File: config.mk
export PLATFORM = ihp-sg13g2
export DESIGN_NAME = forth_uart_tx_flat
export DESIGN_NICKNAME = d
export VERILOG_FILES = /design/src/rtl/forth_uart_tx_if.sv /design/src/rtl/forth_uart_tx.sv /design/src/flat_wrapper.sv
export SDC_FILE = /design/constraint.sdc
export NUM_CORES = 1
export LEC_CHECK = 0
export BUFFER_PORTS_ARGS = -buffer_cell sg13g2_buf_1
export CORE_MARGIN = 24
export CORE_UTILIZATION = 55
export CTS_CLUSTER_DIAMETER = 40
export CTS_CLUSTER_SIZE = 8
export DETAILED_ROUTE_END_ITERATION = 10
export PLACE_DENSITY = 0.74
export SYNTH_ARGS = -nofsm -noshare
export SYNTH_HDL_FRONTEND = slang
export SYNTH_SLANG_ARGS = --single-unit
File: constraint.sdc
create_clock -name clk -period 1.81 [get_ports clk]
set_clock_uncertainty 0.15 [all_clocks]
set_input_delay 0.362 -clock clk [delete_from_list [all_inputs] [get_ports clk]]
set_output_delay 0.362 -clock clk [all_outputs]
set_load 0.1 [all_outputs]
File: src/rtl/forth_uart_tx_if.sv
// forth_uart_tx_if: CPU data-port bundle between the forth CPU and the UART transmitter.
//   daddr       - CPU data address
//   ddata_write - CPU store data
//   dwrite      - CPU store strobe
//   ddata_read  - read data back to the CPU (zero when the peripheral is not selected)
//   sel         - peripheral selected by daddr
interface forth_uart_tx_if;
  logic [7:0]  daddr;
  logic [15:0] ddata_write;
  logic        dwrite;
  logic [15:0] ddata_read;
  logic        sel;

  modport master (
    output daddr,
    output ddata_write,
    output dwrite,
    input  ddata_read,
    input  sel
  );

  modport slave (
    input  daddr,
    input  ddata_write,
    input  dwrite,
    output ddata_read,
    output sel
  );
endinterface

File: src/rtl/forth_uart_tx.sv
// forth_uart_tx: memory-mapped 8N1 UART transmitter for the forth CPU data port.
// CPU stores to BASE are queued in a small FIFO and serialised LSB first onto txd.
// STATUS at BASE+1 reports {count, 4'b0, overflow, busy, empty, full}; writing it with
// bit 3 set clears the sticky overflow flag.
//   clk   - system clock, rising edge
//   reset - asynchronous, active-low reset
//   bus   - CPU data port (slave side): daddr, ddata_write, dwrite, ddata_read, sel
//   txd   - serial output, idle high
module forth_uart_tx #(
  parameter logic [7:0]  BASE         = 8'hF0,
  parameter int unsigned CLKS_PER_BIT = 434,
  parameter int unsigned DEPTH_LOG2   = 3
) (
  input  logic           clk,
  input  logic           reset,
  forth_uart_tx_if.slave bus,
  output logic           txd
);

  localparam int unsigned          DEPTH     = 1 << DEPTH_LOG2;
  localparam int unsigned          BAUD_W    = $clog2(CLKS_PER_BIT);
  localparam logic [7:0]           STAT_ADDR = BASE + 8'd1;
  localparam logic [BAUD_W-1:0]    BAUD_LAST = BAUD_W'(CLKS_PER_BIT - 1);
  localparam logic [BAUD_W-1:0]    BAUD_ONE  = 1;
  localparam logic [DEPTH_LOG2:0]  CNT_FULL  = (DEPTH_LOG2 + 1)'(DEPTH);
  localparam logic [DEPTH_LOG2:0]  CNT_ONE   = 1;
  localparam logic [DEPTH_LOG2-1:0] PTR_ONE  = 1;

  typedef enum logic [1:0] {StIdle, StStart, StData, StStop} state_e;

  // FIFO storage and bookkeeping
  logic [7:0]            r_mem [DEPTH];
  logic [DEPTH_LOG2-1:0] r_wr_ptr;
  logic [DEPTH_LOG2-1:0] r_rd_ptr;
  logic [DEPTH_LOG2:0]   r_count;
  logic [DEPTH_LOG2:0]   w_count_next;
  logic                  r_ovf;

  // Transmit FSM
  state_e                r_state;
  state_e                w_state_next;
  logic [BAUD_W-1:0]     r_baud;
  logic [BAUD_W-1:0]     w_baud_next;
  logic [2:0]            r_bit;
  logic [2:0]            w_bit_next;
  logic [7:0]            r_shift;
  logic [7:0]            w_shift_next;

  logic w_sel_data;
  logic w_sel_stat;
  logic w_full;
  logic w_empty;
  logic w_busy;
  logic w_push_req;
  logic w_push;
  logic w_pop;
  logic w_ovf_set;
  logic w_ovf_clr;
  logic w_baud_done;
  logic w_unused_wdata;

  assign w_sel_data = (bus.daddr == BASE);
  assign w_sel_stat = (bus.daddr == STAT_ADDR);
  assign w_full     = (r_count == CNT_FULL);
  assign w_empty    = (r_count == '0);
  assign w_busy     = (r_state != StIdle);

  assign w_pop      = (r_state == StIdle) && !w_empty;
  assign w_push_req = bus.dwrite && w_sel_data;
  // A full FIFO still accepts a byte when the head leaves on the same edge.
  assign w_push     = w_push_req && (!w_full || w_pop);
  assign w_ovf_set  = w_push_req && !w_push;
  assign w_ovf_clr  = bus.dwrite && w_sel_stat && bus.ddata_write[3];

  assign w_baud_done = (r_baud == BAUD_LAST);

  // Only the low byte of a store carries data.
  assign w_unused_wdata = ^bus.ddata_write[15:8];

  // ---------------------------------------------------------------------------
  // FIFO
  // ---------------------------------------------------------------------------
  always_ff @(posedge clk) begin
    if (w_push) begin
      r_mem[r_wr_ptr] <= bus.ddata_write[7:0];
    end
  end

  always_comb begin
    w_count_next = r_count;
    case ({w_push, w_pop})
      2'b10:   w_count_next = r_count + CNT_ONE;
      2'b01:   w_count_next = r_count - CNT_ONE;
      default: w_count_next = r_count;
    endcase
  end

  always_ff @(posedge clk or negedge reset) begin
    if (!reset) begin
      r_wr_ptr <= '0;
      r_rd_ptr <= '0;
      r_count  <= '0;
      r_ovf    <= 1'b0;
    end else begin
      if (w_push) r_wr_ptr <= r_wr_ptr + PTR_ONE;
      if (w_pop)  r_rd_ptr <= r_rd_ptr + PTR_ONE;
      r_count <= w_count_next;
      if (w_ovf_set) begin
        r_ovf <= 1'b1;
      end else if (w_ovf_clr) begin
        r_ovf <= 1'b0;
      end
    end
  end

  // ---------------------------------------------------------------------------
  // Transmit FSM
  // ---------------------------------------------------------------------------
  always_ff @(posedge clk or negedge reset) begin
    if (!reset) begin
      r_state <= StIdle;
      r_baud  <= '0;
      r_bit   <= '0;
      r_shift <= '0;
    end else begin
      r_state <= w_state_next;
      r_baud  <= w_baud_next;
      r_bit   <= w_bit_next;
      r_shift <= w_shift_next;
    end
  end

  always_comb begin
    w_state_next = r_state;
    w_baud_next  = r_baud;
    w_bit_next   = r_bit;
    w_shift_next = r_shift;
    case (r_state)
      StIdle: begin
        if (!w_empty) begin
          w_state_next = StStart;
          w_baud_next  = '0;
          w_shift_next = r_mem[r_rd_ptr];
        end
      end
      StStart: begin
        if (w_baud_done) begin
          w_state_next = StData;
          w_baud_next  = '0;
          w_bit_next   = '0;
        end else begin
          w_baud_next = r_baud + BAUD_ONE;
        end
      end
      StData: begin
        if (w_baud_done) begin
          w_baud_next  = '0;
          w_shift_next = {1'b0, r_shift[7:1]};
          if (r_bit == 3'd7) begin
            w_state_next = StStop;
          end else begin
            w_bit_next = r_bit + 3'd1;
          end
        end else begin
          w_baud_next = r_baud + BAUD_ONE;
        end
      end
      StStop: begin
        if (w_baud_done) begin
          w_state_next = StIdle;
          w_baud_next  = '0;
        end else begin
          w_baud_next = r_baud + BAUD_ONE;
        end
      end
      default: w_state_next = StIdle;
    endcase
  end

  // txd decoded straight from state so an asynchronous reset forces idle high at once.
  always_comb begin
    txd = 1'b1;
    case (r_state)
      StStart: txd = 1'b0;
      StData:  txd = r_shift[0];
      default: txd = 1'b1;
    endcase
  end

  // ---------------------------------------------------------------------------
  // Read path: zero when not selected so it can be OR-ed with the RAM read bus
  // ---------------------------------------------------------------------------
  assign bus.sel = w_sel_data | w_sel_stat;

  always_comb begin
    bus.ddata_read = '0;
    if (w_sel_stat) begin
      bus.ddata_read = {8'(r_count), 4'b0000, r_ovf, w_busy, w_empty, w_full};
    end
  end

endmodule

File: src/flat_wrapper.sv
// flat-port wrapper written by rule: the top's interface ports become plain ports
module forth_uart_tx_flat 
#(
  parameter logic [7:0]  BASE         = 8'hF0,
  parameter int unsigned CLKS_PER_BIT = 434,
  parameter int unsigned DEPTH_LOG2   = 3
)
  (clk, reset, txd, bus_daddr, bus_ddata_write, bus_dwrite, bus_ddata_read, bus_sel);
  forth_uart_tx_if bus_i ();
  input  logic clk;
  input  logic reset;
  output logic txd;
  input wire logic [$bits(bus_i.daddr)-1:0] bus_daddr;
  input wire logic [$bits(bus_i.ddata_write)-1:0] bus_ddata_write;
  input wire logic [$bits(bus_i.dwrite)-1:0] bus_dwrite;
  output wire logic [$bits(bus_i.ddata_read)-1:0] bus_ddata_read;
  output wire logic [$bits(bus_i.sel)-1:0] bus_sel;
  assign bus_i.daddr = bus_daddr;
  assign bus_i.ddata_write = bus_ddata_write;
  assign bus_i.dwrite = bus_dwrite;
  assign bus_ddata_read = bus_i.ddata_read;
  assign bus_sel = bus_i.sel;
  forth_uart_tx #(.BASE(BASE), .CLKS_PER_BIT(CLKS_PER_BIT), .DEPTH_LOG2(DEPTH_LOG2)) u_core (.clk(clk), .reset(reset), .bus(bus_i), .txd(txd));
endmodule
---- After elaboration in Yosys (flattened, before gate mapping) ----
Memories as Yosys holds them, arrays and structs flattened.
Index checks and enable logic that the tools add are counted.
storage, ports and cells
  register bits after elaboration ......... 33
  RAM bits ................................ 64
  input bits .............................. 27
  output and inout port bits .............. 18
  word-level logic and storage cells ...... 76
  memories kept ........................... 1
memories
  memory        depth  width  read ports  clocked after memory_dff  write ports  line                 RTL
  u_core.r_mem  8      8      1           0                         1            forth_uart_tx.sv:32  logic [7:0] r_mem [DEPTH];
operators by class
  add/sub/neg operators ................... 6
  equal/unequal tests ..................... 16
  multiplexer cells ....................... 23
  bitwise gates (word level) .............. 1
  reduce and logical (&&, ||, !) cells .... 21
operators with widths
  operator             number
  $mux 9               2
  $pmux 9 s2           1
  $eq 8x8->1 const B   2
  $mux 8               2
  $pmux 8 s2           1
  $mux 12              1
  $mux 2               5
  $reduce_bool 2->1    5
  $add 3x1->3 const B  3
  $add 9x1->9 const B  1
  $eq 9x9->1 const B   1
  $mux 3               3
  $ne 2x1->1 const B   4
  $pmux 2 s4           1
  $pmux 4 s2           1
  $eq 2x2->1 const B   3
  $logic_and 1x1->1    6
  $pmux 3 s2           1
  $reduce_and 5->1     1
  $add 4x1->4 const B  1
  $eq 2x1->1 const B   2
  $eq 4x4->1 const B   1
  $logic_not 4->1      1
  $mux 1               4
  11 further kinds     14

---- Logic depth before layout (Yosys ltp) ----
  depth after elaboration ................. 8
  depth in mapped cells ................... 8
  depth with buffers taken out ............ 5

---- Worst setup path before layout ----
No wires, ideal clock.
  kind .................................... input to output
  start point ............................. input bus_daddr[2]
  end point ............................... output bus_ddata_read[0]
  data arrival time ....................... 3.164 ns
  required time ........................... 1.298 ns
  path slack .............................. -1.866 ns
  stages .................................. 4
  path buffers ............................ 0
  cell sequence ........................... or2_1 nor3_1 nand2_1 nor4_1
between the ends
  longest elaborated chain between the ends .. 2
RTL lines
  element      line                  RTL
  from (decl)  flat_wrapper.sv:13    input wire logic [$bits(bus_i.daddr)-1:0] bus_daddr;
  $eq 8x8->1   forth_uart_tx.sv:63   assign w_sel_stat = (bus.daddr == STAT_ADDR);
  $mux 12      forth_uart_tx.sv:197  if (w_sel_stat) begin
  to (decl)    flat_wrapper.sv:16    output wire logic [$bits(bus_i.ddata_read)-1:0] bus_ddata_read;
No other way between the ends.

---- Worst setup path after layout ----
  start point ............................. register u_core.r_count[0]
  end point ............................... output bus_ddata_read[0]
between the ends
  longest elaborated chain between the ends .. 2
RTL lines
  element                 line                  RTL
  from (decl)             forth_uart_tx.sv:35   logic [DEPTH_LOG2:0] r_count;
  from (signal assigned)  forth_uart_tx.sv:107  r_count <= w_count_next;
  $eq 4x4->1              forth_uart_tx.sv:64   assign w_full = (r_count == CNT_FULL);
  $mux 12                 forth_uart_tx.sv:197
No other way between the ends.

==> summary.txt <==
Post-Route Utilization: 66.28%
Arr. time, crit path: 1190 ps
Dpl hpwl: 10,640 microns
Final instance count without filler cells: 546
CTS Hold Bufs: 0
Diodes inserted: 0
Initial drt markers: 175
Final hold violations: 0
Failing checks: max-fanout violations
H-tree levels: 4
RePlAce Congestion: 0.4963
DIE HEIGHT: 174.2 microns
Area leader, netlist: dfrbpq_1
Critical Path Max Stage Delay: 210 ps
Synth cell count leaders: 97 x dfrbpq_1, 65 x mux2_1, 39 x buf_1
Synthesized area per cell: 20.85 sq um
DP Area: 0.009589 sq mm
DR DRC count: 0
IO Pins: 45
Slowest CP cell: dfrbpq_1
Minimum clock period: 1704 ps
Count leader, synth: dfrbpq_1
Nets@finish: 560
Average wire per standard cell: 25.91 microns
Synth-to-Final Area Change: 15.12%
LEAKAGE: 381.6 nW
Synthesis-stage register bit count: 97
Worst relative slew slack: 87.44%
CTS tree: done
GRT Residual Overflow: 0
Fin crit share: 94.12%
1st-pass router iterations: 4
Inserted Clock Buffers: 17
Max-fanout violation count: 1
First-pass GRT wire length: 22,670 microns
CTS root buf: buf_4
Tapcells: 0
Crit-path max FO: 8
Pins Over Slew Limit: 0
Post-Syn Instances: 420
IO Port Bufs: 28
Internal power: 4.477 mW
Yosys warnings: 1
Place WS: 35.19 ps
Outcome: complete, but fails checks
Gr usage total: 6.517%
Crit. End Element: output pin
Critical Path RT: 1300 ps
CORE AREA: 0.01521 sq mm
Initial core utilization: 57.57%
Placement Rows: 32
Initial antenna violation count: 0
Clk slew on worst S/H paths: 40 ps
Worst Max-Slew Pin Slew: 315.0 ps
Sequence of cells on the critical path: buf_1 > inv_1 > nand2_1 > nor4_2 > buf_8
WS Path Type: register to output pin
TNS Setup: 0 ps
Seq pwr share: 57.7%
Largest net degree at the start of global routing: 17
Post-route antenna net violation count: 0
Share of cells above drive strength 1: 8.974%
CTS sink cnt: 97
Clock share of power: 21.5%
Crit start category: register
Vias/cell: 5.963
Max-Cap Viols: 0
DIE WIDTH: 174.2 microns
Largest cells by area after synthesis: dfrbpq_1 54%, mux2_1 13%, mux4_1 7.0%
FILL cells: 705
Main synth FF type: dfrbpq_1
Total power: 5.718 mW
Hold Path Class: primary input to register
Combinational power share: 20.8%
Final Worst Setup Slack: 106.4 ps
Path depth of the worst reg2reg path: 7
Switching power: 1.240 mW
CTS max path bufs: 2
Vias in the first global route: 3,410
Final hold slack: 83.21 ps
Clock Latency Late Sink: 340 ps
PwrDens: 567.1 mW/mm^2
Setup violations, final: 0
Post-Layout Inst Area: 0.01008 sq mm
# placed instances: 512
Yosys cell types: 30
Switching share of power: 21.69%
Via count: 3,256
WL final: 14,150 microns
Mapped cell area: 0.008758 sq mm
Share of the synthesized area in the top cell type: 54.26%
Fmax: 0.5870 GHz
Post-synthesis sequential area ratio: 54.26%
Max IR drop VDD: 6421 uV
Die area: 0.03034 sq mm
Hold depth: 2
cell type report:
cell class | instances | area [sq um] | share of cell area (%)
clock inverters | 15 | 81.65 | 0.8098
inverters | 16 | 87.09 | 0.8638
flip-flops and latches | 97 | 4752 | 47.13
tie cells | 72 | 522.5 | 5.183
repair buffers | 73 | 713.1 | 7.072
multi-input cells | 256 | 3534 | 35.05
clock buffers | 17 | 391.9 | 3.887
logic make-up (layout without fill, tap and decap cells):
logic type             count (synthesis)  count (layout)  share of synthesized area, %
XOR/XNOR                               9               9                         1.492
flip-flops                            97              97                         54.26
other                                  2              72                        0.1657
buffers and inverters                 65             121                         5.552
AO/OA/AOI/OAI                         52              52                         6.152
AND/OR/NAND/NOR                      114             114                         11.95
multiplexers                          81              81                         20.43
power groups by stage:
stage	Sequential, mW	Combinational (mW)	Clock [mW]
final	3.30	1.19	1.23
after global routing	3.32	1.29	1.33
after CTS	3.31	1.17	1.26
after detailed placement	3.34	1.17	0
after global placement	3.33	1.14	0
after floorplan	3.23	1.04	0
final timing paths:
path                            slack [ps]              start                  to
worst min-delay path                    80       bus_daddr[0]        u_core.r_ovf
worst max-delay path                   110  u_core.r_count[0]   bus_ddata_read[0]
min in group asynchronous              160              reset   u_core.r_count[1]
worst max register to register         240  u_core.r_state[0]  u_core.r_mem[0][1]
max in group asynchronous              940              reset     u_core.r_bit[0]
worst min register to register         140   u_core.r_baud[5]    u_core.r_baud[5]
layout by cell type (no fill, tap or decap):
cell type  synthesis  routed
and4_1             2       2
and3_1             2       2
a22oi_1            1       1
nor3_1            11      10
buf_1             39      50
nor4_1             4       3
mux2_1            65      65
nand2_1           16      15
a21oi_1           21      21
buf_8              1      25
nor2b_1           11      11
tielo              1       8
nor2_1            19      19
inv_1             16      31
a221oi_1          10      10
nor4_2             2       3
nand2b_1           7       7
buf_4              2       3
or2_1              3       3
nand4_1            5       5
and2_2             0       4
buf_2              7      12
or4_1              3       3
nand3_1           16      16
nor3_2             0       1
and2_1            13       9
mux4_1            16      16
o21ai_1           17      17
nand2_2            0       1
dfrbpq_1          97      97
tiehi              1      64
xnor2_1            9       9
a21o_1             3       3
state kept, by name (all words and copies together), names as in the netlist:
register	count
u_core.r_bit	3
u_core.r_shift	8
u_core.r_state	2
u_core.r_count	4
u_core.r_baud	9
u_core.r_mem	64
u_core.r_ovf	1
u_core.r_rd_ptr	3
u_core.r_wr_ptr	3
metal layers:
| metal | global-route usage [%] | part of all wire (%) | routed length (microns) |
|---|---|---|---|
| Metal2 | 17.25 | 57 | 8083 |
| Metal3 | 9.668 | 41 | 5746 |
| Metal4 | 0 | 2.2 | 316 |
| Metal5 | 0 | 0 | 0 |
worst max-delay path, delay by kind of cell, from the launching register on:
family	cells	cell delay, ps
buffers and inverters	3	390
flip-flops	1	210
AND/OR/NAND/NOR	2	250
repair_timing:
action | CTS | global route
endpoints found under the setup margin | 0 | 2
resized for setup | 0 | 1
endpoints found under the hold margin | 0 | 0
setup buffers | 0 | 2
Note: power is estimated with default switching activity, not from simulation.
